File: config.mk
export PLATFORM = ihp-sg13g2
export DESIGN_NAME = rf_wb_arbiter
export DESIGN_NICKNAME = d
export VERILOG_FILES = /design/src/rtl/rf_wb_arbiter.sv
export SDC_FILE = /design/constraint.sdc
export NUM_CORES = 1
export LEC_CHECK = 0
export BUFFER_PORTS_ARGS = -buffer_cell sg13g2_buf_1
export CAP_MARGIN = 20
export CELL_PAD_IN_SITES_DETAIL_PLACEMENT = 0
export CELL_PAD_IN_SITES_GLOBAL_PLACEMENT = 1
export CORE_MARGIN = 20
export CORE_UTILIZATION = 41
export CTS_BUF_LIST = sg13g2_buf_4 sg13g2_buf_8
export CTS_CLUSTER_DIAMETER = 80
export CTS_CLUSTER_SIZE = 8
export DETAILED_ROUTE_END_ITERATION = 8
export GPL_TIMING_DRIVEN = 1
export HOLD_SLACK_MARGIN = 0.06
export MAX_ROUTING_LAYER = Metal4
export PLACE_DENSITY = 0.95
export RECOVER_POWER = 50
export SKIP_CTS_REPAIR_TIMING = 1
export SLEW_MARGIN = 10
export SYNTH_ARGS = -nofsm -noshare
export SYNTH_HDL_FRONTEND = slang
export SYNTH_SLANG_ARGS = --single-unit
File: constraint.sdc
create_clock -name Clk -period 1.81 [get_ports Clk]
set_clock_uncertainty 0.2 [all_clocks]
set_input_delay 0.362 -clock Clk [delete_from_list [all_inputs] [get_ports Clk]]
set_output_delay 0.362 -clock Clk [all_outputs]
set_load 0.05 [all_outputs]
File: src/rtl/rf_wb_arbiter.sv
// rf_wb_arbiter: round-robin arbitration of the register file write port between ALU and load writeback
module rf_wb_arbiter #(
   parameter int DATA_W = 32,
   parameter int ADDR_W = 5,
   parameter bit MEM_FIRST = 1'b0
) (
   input  logic              Clk,
   input  logic              Rst,
   input  logic              AluValid,
   input  logic [ADDR_W-1:0] AluRW,
   input  logic [DATA_W-1:0] AluData,
   output logic              AluReady,
   input  logic              MemValid,
   input  logic [ADDR_W-1:0] MemRW,
   input  logic [DATA_W-1:0] MemData,
   output logic              MemReady,
   output logic              RegWr,
   output logic [ADDR_W-1:0] RW,
   output logic [DATA_W-1:0] BusW,
   input  logic [ADDR_W-1:0] RA,
   input  logic [ADDR_W-1:0] RB,
   output logic              FwdA,
   output logic              FwdB
);
   logic              ptr;
   logic [ADDR_W-1:0] g_rw;
   logic [DATA_W-1:0] g_data;
   assign AluReady = !Rst && AluValid && (!MemValid || !ptr);
   assign MemReady = !Rst && MemValid && (!AluValid || ptr);
   assign g_rw     = AluReady ? AluRW : MemRW;
   assign g_data   = AluReady ? AluData : MemData;
   assign FwdA     = RegWr && (RA == RW);
   assign FwdB     = RegWr && (RB == RW);
   // a granted write to $zero is consumed but leaves RW/BusW untouched
   always_ff @(posedge Clk) begin
      if (Rst) begin
         RegWr <= 1'b0;
         RW    <= '0;
         BusW  <= '0;
         ptr   <= MEM_FIRST;
      end else if (AluReady || MemReady) begin
         ptr   <= AluReady;
         RegWr <= (g_rw != '0);
         if (g_rw != '0) begin
            RW   <= g_rw;
            BusW <= g_data;
         end
      end else begin
         RegWr <= 1'b0;
      end
   end
endmodule

==> impl_metrics.py, run 1 <==
metrics = {
    "power_and_ir_drop": {
        "leakagePower_nw": 297.6,
        "vdd_drop_max_mv": 2.481,
        "total_power_mw": 2.203,
        "power.density_nw_per_um2": 388.2,
    },
    "sta": {
        "slew_headroom_pct": 90.40,
        "max_slew.worst_pin.slew_ns": 0.2407,
        "setup_viol": 0,
        "hold_violations": 0,
        "final.period_utilization_pct": 92.66,
        "rsz0062_at_grt": "no",
        "setup-tns-final_ns": 0,
        "max_freq_mhz": 596.2,
        "drv_fanout": 0,
        "maxSlewViolCount": 0,
        "min_period_ns": 1.677,
    },
    "clocking": {
        "clockBufferDepth": 2,
        "cts_tree": "done",
        "clock-sinks": 39,
        "cts_root_buf": "buf_4",
        "clk_latency_ns": 0.22,
        "clk_pin_slew_ns": 0.04,
        "htreeDepth": 3,
        "numCtsBuffers": 9,
    },
    "synth": {
        "synth_most_common_cell": "mux2_1",
        "syn_inst": 215,
        "synth_area_leader_cell": "dfrbpq_1",
        "synth.area.top_cells": "dfrbpq_1, mux2_1, nor2b_1",
        "ys_ff_latch": 39,
        "synth_cell_type_count": 26,
        "syn_area_um2": 4298,
        "yosys_warnings": 1,
        "ys_seq_area_share_pct": 44.45,
        "synth_top_area_share_pct": 44.45,
        "synth_commonest_cells": "mux2_1, dfrbpq_1, nor2b_1, nand2b_1, xor2_1",
        "ys.flop_type": "dfrbpq_1",
        "avgSynthCellArea_um2": 19.99,
    },
    "floorplan": {
        "dieArea_um2": 20270,
        "tap_cells": 0,
        "start_util_pct": 42.98,
        "die_w_um": 142.4,
        "rows": 26,
        "core_area_um2": 10000,
        "die_h_um": 142.4,
        "io_pins": 130,
    },
    "worst_setup_path": {
        "cp-start-kind": "flip-flop",
        "worst_ep_arrival_time_ns": 1.12,
        "r2r-start": "ptr$_SDFFE_PP0P_",
        "r2r_setup_slack_ns": 0.46,
        "cp_max_fo": 4,
        "crit_type": "flip-flop to output port",
        "rr_endpoint": "BusW[3]$_SDFFE_PP0P_",
        "worst-r2r-cell-count": 7,
        "cp-end-kind": "output port",
        "crit_required_ns": 1.25,
    },
    "grt": {
        "overflow": 0,
        "grt_pass1_vias": 2180,
        "grt_max_degree": 9,
        "gr-usage-all-layers_pct": 8.780,
        "antenna_found_initial": 0,
        "grt_first_pass_wirelength_um": 13930,
    },
    "detailed_routing": {
        "first_iter_violations": 67,
        "wl_per_cell_um": 23.65,
        "postRouteWirelength_um": 9460,
        "post-route-drc-count": 0,
        "dr.pass1.iters": 4,
        "via_per_inst": 4.813,
        "vias": 1925,
        "antenna_left": 0,
    },
    "min_path": {
        "worstHoldEndpoint": "BusW[13]$_SDFFE_PP0P_",
        "min_path_cells": 2,
        "hold_path.class": "flip-flop to flip-flop",
        "hp-start": "BusW[13]$_SDFFE_PP0P_",
    },
    "placement": {
        "portBuffers": 129,
        "place.gp.congestion": 0.6986,
        "dpl.hpwl_um": 8204,
    },
    "status": {
        "outcome": "finished, final reports clean",
    },
    "layout": {
        "final_layout_size_suffix_gt1_share_pct": 5.750,
        "final_nets": 489,
        "insertedDiodeCount": 0,
        "postLayoutCoreUtil_pct": 56.73,
        "regArea_um2": 1911,
        "nFillCells": 570,
        "area_growth_pct": 32.00,
        "multi_input_area_um2": 2156,
    },
    "flow_run": {
        "maxCapViolCount": 0,
    },
}
==> logic make-up (layout without fill, tap and decap cells) <==
kind of cell	Yosys count	in the layout	share of synthesized area (%)
AOI/OAI and AO/OA	11	11	2.575
xor gates and xnor gates	10	10	3.377
buffers and inverters	18	165	4.981
DFF	39	39	44.45
muxes	71	71	29.97
other	1	39	0.1688
and+or+nand+nor	65	65	14.48
==> worst max-delay path, cell delays in order (launching register included) <==
cell and delay [ns]:
dfrbpq_1 0.21, xor2_1 0.12, nor4_1 0.19, and3_1 0.16, buf_1 0.21
==> metrics by stage <==
step           hold slack [ns]  worst slack (ns)  cells  cell area [µm²]
3_5_place_dp           0.08518            0.1291    390             5556
5_1_grt                 0.1190           0.07469    400             5674
4_1_cts                0.09830            0.1053    400             5692
3_3_place_gp           0.07467            0.1612    390             5556
2_1_floorplan          0.09184            0.1398    253             4574
6_report               0.09417            0.1328    400             5674
==> final cells by class <==
type | instances | area share, %
multi-input cells | 157 | 37.99
flip-flops and latches | 39 | 33.67
repair buffers | 150 | 20.37
tie cells | 39 | 4.989
clock buffers | 9 | 2.303
inverters | 5 | 0.5756
clock inverters | 1 | 0.09594
==> sequential cells by signal (all words and copies together) (netlist names) <==
register and cells:
BusW 32, RW 5, RegWr 1, ptr 1
==> how the worst max path moves through the flow <==
stage,startpoint,endpoint,slack (ns),depth (start not counted)
2_1_floorplan,Rst,MemReady,0.14,5
5_1_grt,RW[0]$_SDFFE_PP0P_,FwdA,0.07,4
3_5_place_dp,AluValid,BusW[21]$_SDFFE_PP0P_,0.13,8
6_report,RW[0]$_SDFFE_PP0P_,FwdA,0.13,4
3_3_place_gp,AluRW[0],BusW[1]$_SDFFE_PP0P_,0.16,7
4_1_cts,RW[0]$_SDFFE_PP0P_,FwdA,0.11,4
==> cell usage in the layout, fill, tap and decap left out <==
cell type / count
a221oi_1: 1
buf_4: 10
and3_1: 2
inv_1: 5
buf_1: 140
nand3b_1: 2
nor3_2: 1
nand2b_1: 9
nor2_1: 2
nor3_1: 2
nand3_1: 2
inv_4: 1
xnor2_1: 2
xor2_1: 8
nor2b_1: 35
a21oi_2: 1
dfrbpq_1: 39
nand2b_2: 1
tiehi: 39
mux2_1: 71
buf_2: 6
a21oi_1: 5
nor4_1: 4
o21ai_1: 4
nand2_1: 5
buf_8: 3
==> report_power, final <==
| part | total (mW) | internal (mW) | switching, mW |
|---|---|---|---|
| combinational | 0.523 | 0.227 | 0.296 |
| sequential | 1.31 | 1.28 | 0.0299 |
| clock | 0.371 | 0.184 | 0.187 |
| total | 2.20 | 1.69 | 0.513 |
==> metal layers <==
| layer | part of all wire (%) | global-route usage (%) | vias to the layer above | wire (µm) |
|---|---|---|---|---|
| Metal5 | 0 | - | - | 0 |
| Metal4 | 0.40 | 0 | 0 | 38 |
| Metal3 | 49 | 10.58 | 11 | 4591 |
| Metal2 | 51 | 15.18 | 814 | 4830 |
| Metal1 | - | - | 1100 | - |
No activity file was read; power rests on OpenSTA's default activity.
==> inputs of run 2 (changes only) <==
- CORE_ASPECT_RATIO: not set -> 0.6
==> impl_metrics.py, run 2 (same netlist as run 1, synthesis figures left out) <==
metrics = {
    "layout": {
        "multi_input_area_um2": 2166,
        "final_cell_area_um2": 5677,
        "layout_common_cells": "buf_1, mux2_1, dfrbpq_1, tiehi, nor2b_1",
        "final_nets": 487,
        "insertedDiodeCount": 0,
        "regArea_um2": 1911,
        "largestRegisters": "BusW: 32 flops, RW: 5 flops",
        "final_common_cell": "buf_1",
        "area_growth_pct": 32.08,
        "final_layout_size_suffix_gt1_share_pct": 5.779,
        "nFillCells": 549,
        "largest_reg_flops": 32,
        "largest-register": "BusW",
    },
    "floorplan": {
        "die_w_um": 172.2,
        "start_util_pct": 43.07,
        "io_pins": 130,
        "die_h_um": 119.3,
        "dieArea_um2": 20540,
        "tap_cells": 0,
        "rows": 20,
        "core_area_um2": 9979,
    },
    "worst_setup_path": {
        "worst_ep_arrival_time_ns": 1.10,
        "crit_type": "flip-flop to output port",
        "crit_required_ns": 1.25,
        "cp-start-kind": "flip-flop",
        "cp-end-kind": "output port",
        "path_cells": "xor2_1 -> nor4_1 -> and3_1 -> buf_1",
        "critPathMaxStageDelay_ns": 0.23,
        "cpMaxStageDelayCell": "dfrbpq_1",
        "r2r-start": "ptr$_SDFFE_PP0P_",
        "crit_start": "RW[3]$_SDFFE_PP0P_",
        "cp_max_fo": 4,
    },
    "grt": {
        "gr-usage-all-layers_pct": 9.205,
        "grt_first_pass_wirelength_um": 15130,
        "grt_max_degree": 9,
        "overflow": 0,
        "grt_pass1_vias": 2307,
        "antenna_found_initial": 0,
    },
    "detailed_routing": {
        "dr.pass1.iters": 4,
        "first_iter_violations": 47,
        "wl_per_cell_um": 24.74,
        "route.metal4.wl_um": 18,
        "postRouteWirelength_um": 9847,
        "metal2Wirelength_um": 4569,
        "post-route-drc-count": 0,
        "vias": 1920,
        "via_per_inst": 4.824,
        "antenna_left": 0,
        "dr_wl_metal3_um": 5259,
    },
    "power_and_ir_drop": {
        "leakagePower_nw": 299.0,
        "vdd_drop_max_mv": 2.298,
        "power.density_nw_per_um2": 388.3,
    },
    "sta": {
        "slew_headroom_pct": 89.98,
        "setup-tns-final_ns": 0,
        "min_period_ns": 1.657,
        "max_slew.worst_pin.slew_ns": 0.2513,
        "hold_violations": 0,
        "final.period_utilization_pct": 91.56,
        "setup_viol": 0,
        "maxSlewViolCount": 0,
        "rsz0062_at_grt": "no",
        "max_freq_mhz": 603.4,
        "drv_fanout": 0,
    },
    "clocking": {
        "clk_latency_ns": 0.22,
        "clk_pin_slew_ns": 0.04,
        "cts_tree": "done",
        "numCtsBuffers": 9,
        "clockBufferDepth": 2,
        "cts_root_buf": "buf_4",
        "htreeDepth": 3,
        "clock-sinks": 39,
    },
    "placement": {
        "place_area_um2": 5550,
        "portBuffers": 129,
        "place.gp.congestion": 0.7137,
        "dpl.hpwl_um": 8618,
    },
    "flow_run": {
        "maxCapViolCount": 0,
    },
    "min_path": {
        "hp-start": "BusW[13]$_SDFFE_PP0P_",
        "hold_path.class": "flip-flop to flip-flop",
    },
    "status": {
        "outcome": "finished, final reports clean",
    },
}
-- run 2: cell types whose count changed in the layout (fill, tap and decap cells not counted), sizes merged --
| cell | previous run | this run |
|---|---|---|
| buf | 159 | 157 |
-- run 2: per-layer routing --
metal	global-route usage [%]	share of wire (%)	up-vias
Metal3	12.58	53	6
Metal4	0	0.18	0
Metal5	-	0	-
Metal2	14.04	46	818
Metal1	-	-	1096
-- run 2: final timing paths --
check / end / slack [ns] / cells past startpoint
worst max-delay path: FwdB / 0.15 / 4
worst min-delay path: BusW[13]$_SDFFE_PP0P_ / 0.11 / 2
worst max register to register: BusW[1]$_SDFFE_PP0P_ / 0.44 / 7
worst min register to register: BusW[13]$_SDFFE_PP0P_ / 0.11 / 2
-- run 2: where the power goes --
part / switching (mW) / total (mW) / internal, mW
Clock: 0.183 / 0.367 / 0.184
Combinational: 0.300 / 0.525 / 0.226
Sequential: 0.0335 / 1.31 / 1.28
-- run 2: stage by stage --
stage / utilization, % / total power [mW] / std cells / setup slack (ns) / hold slack, ns
final: 56.89 / 2.204 / 398 / 0.1528 / 0.1111
after global routing: 56.89 / 2.299 / 398 / 0.05510 / 0.1407
after CTS: 56.98 / 2.227 / 398 / 0.1209 / 0.1172
after detailed placement: 55.62 / 1.856 / 388 / 0.1639 / 0.1047
after floorplan: - / 1.711 / 253 / 0.1398 / 0.09184
after global placement: 55.62 / 1.845 / 388 / 0.2011 / 0.07760
-- run 2: critical path: cells and delay by family, from the launching register on --
family	cells	cell delay, ns
AND/OR/NAND/NOR	2	0.32
XOR/XNOR	1	0.12
flip-flops	1	0.23
buffers and inverters	1	0.21
-- run 2: cell type report --
type                            count  area share, %
Clock inverter                      1        0.09588
Clock buffer                        9          2.301
Multi-Input combinational cell    157          38.16
Tie cell                           39          4.986
Timing Repair Buffer              148          20.23
Inverter                            5         0.5753
Sequential cell                    39          33.65
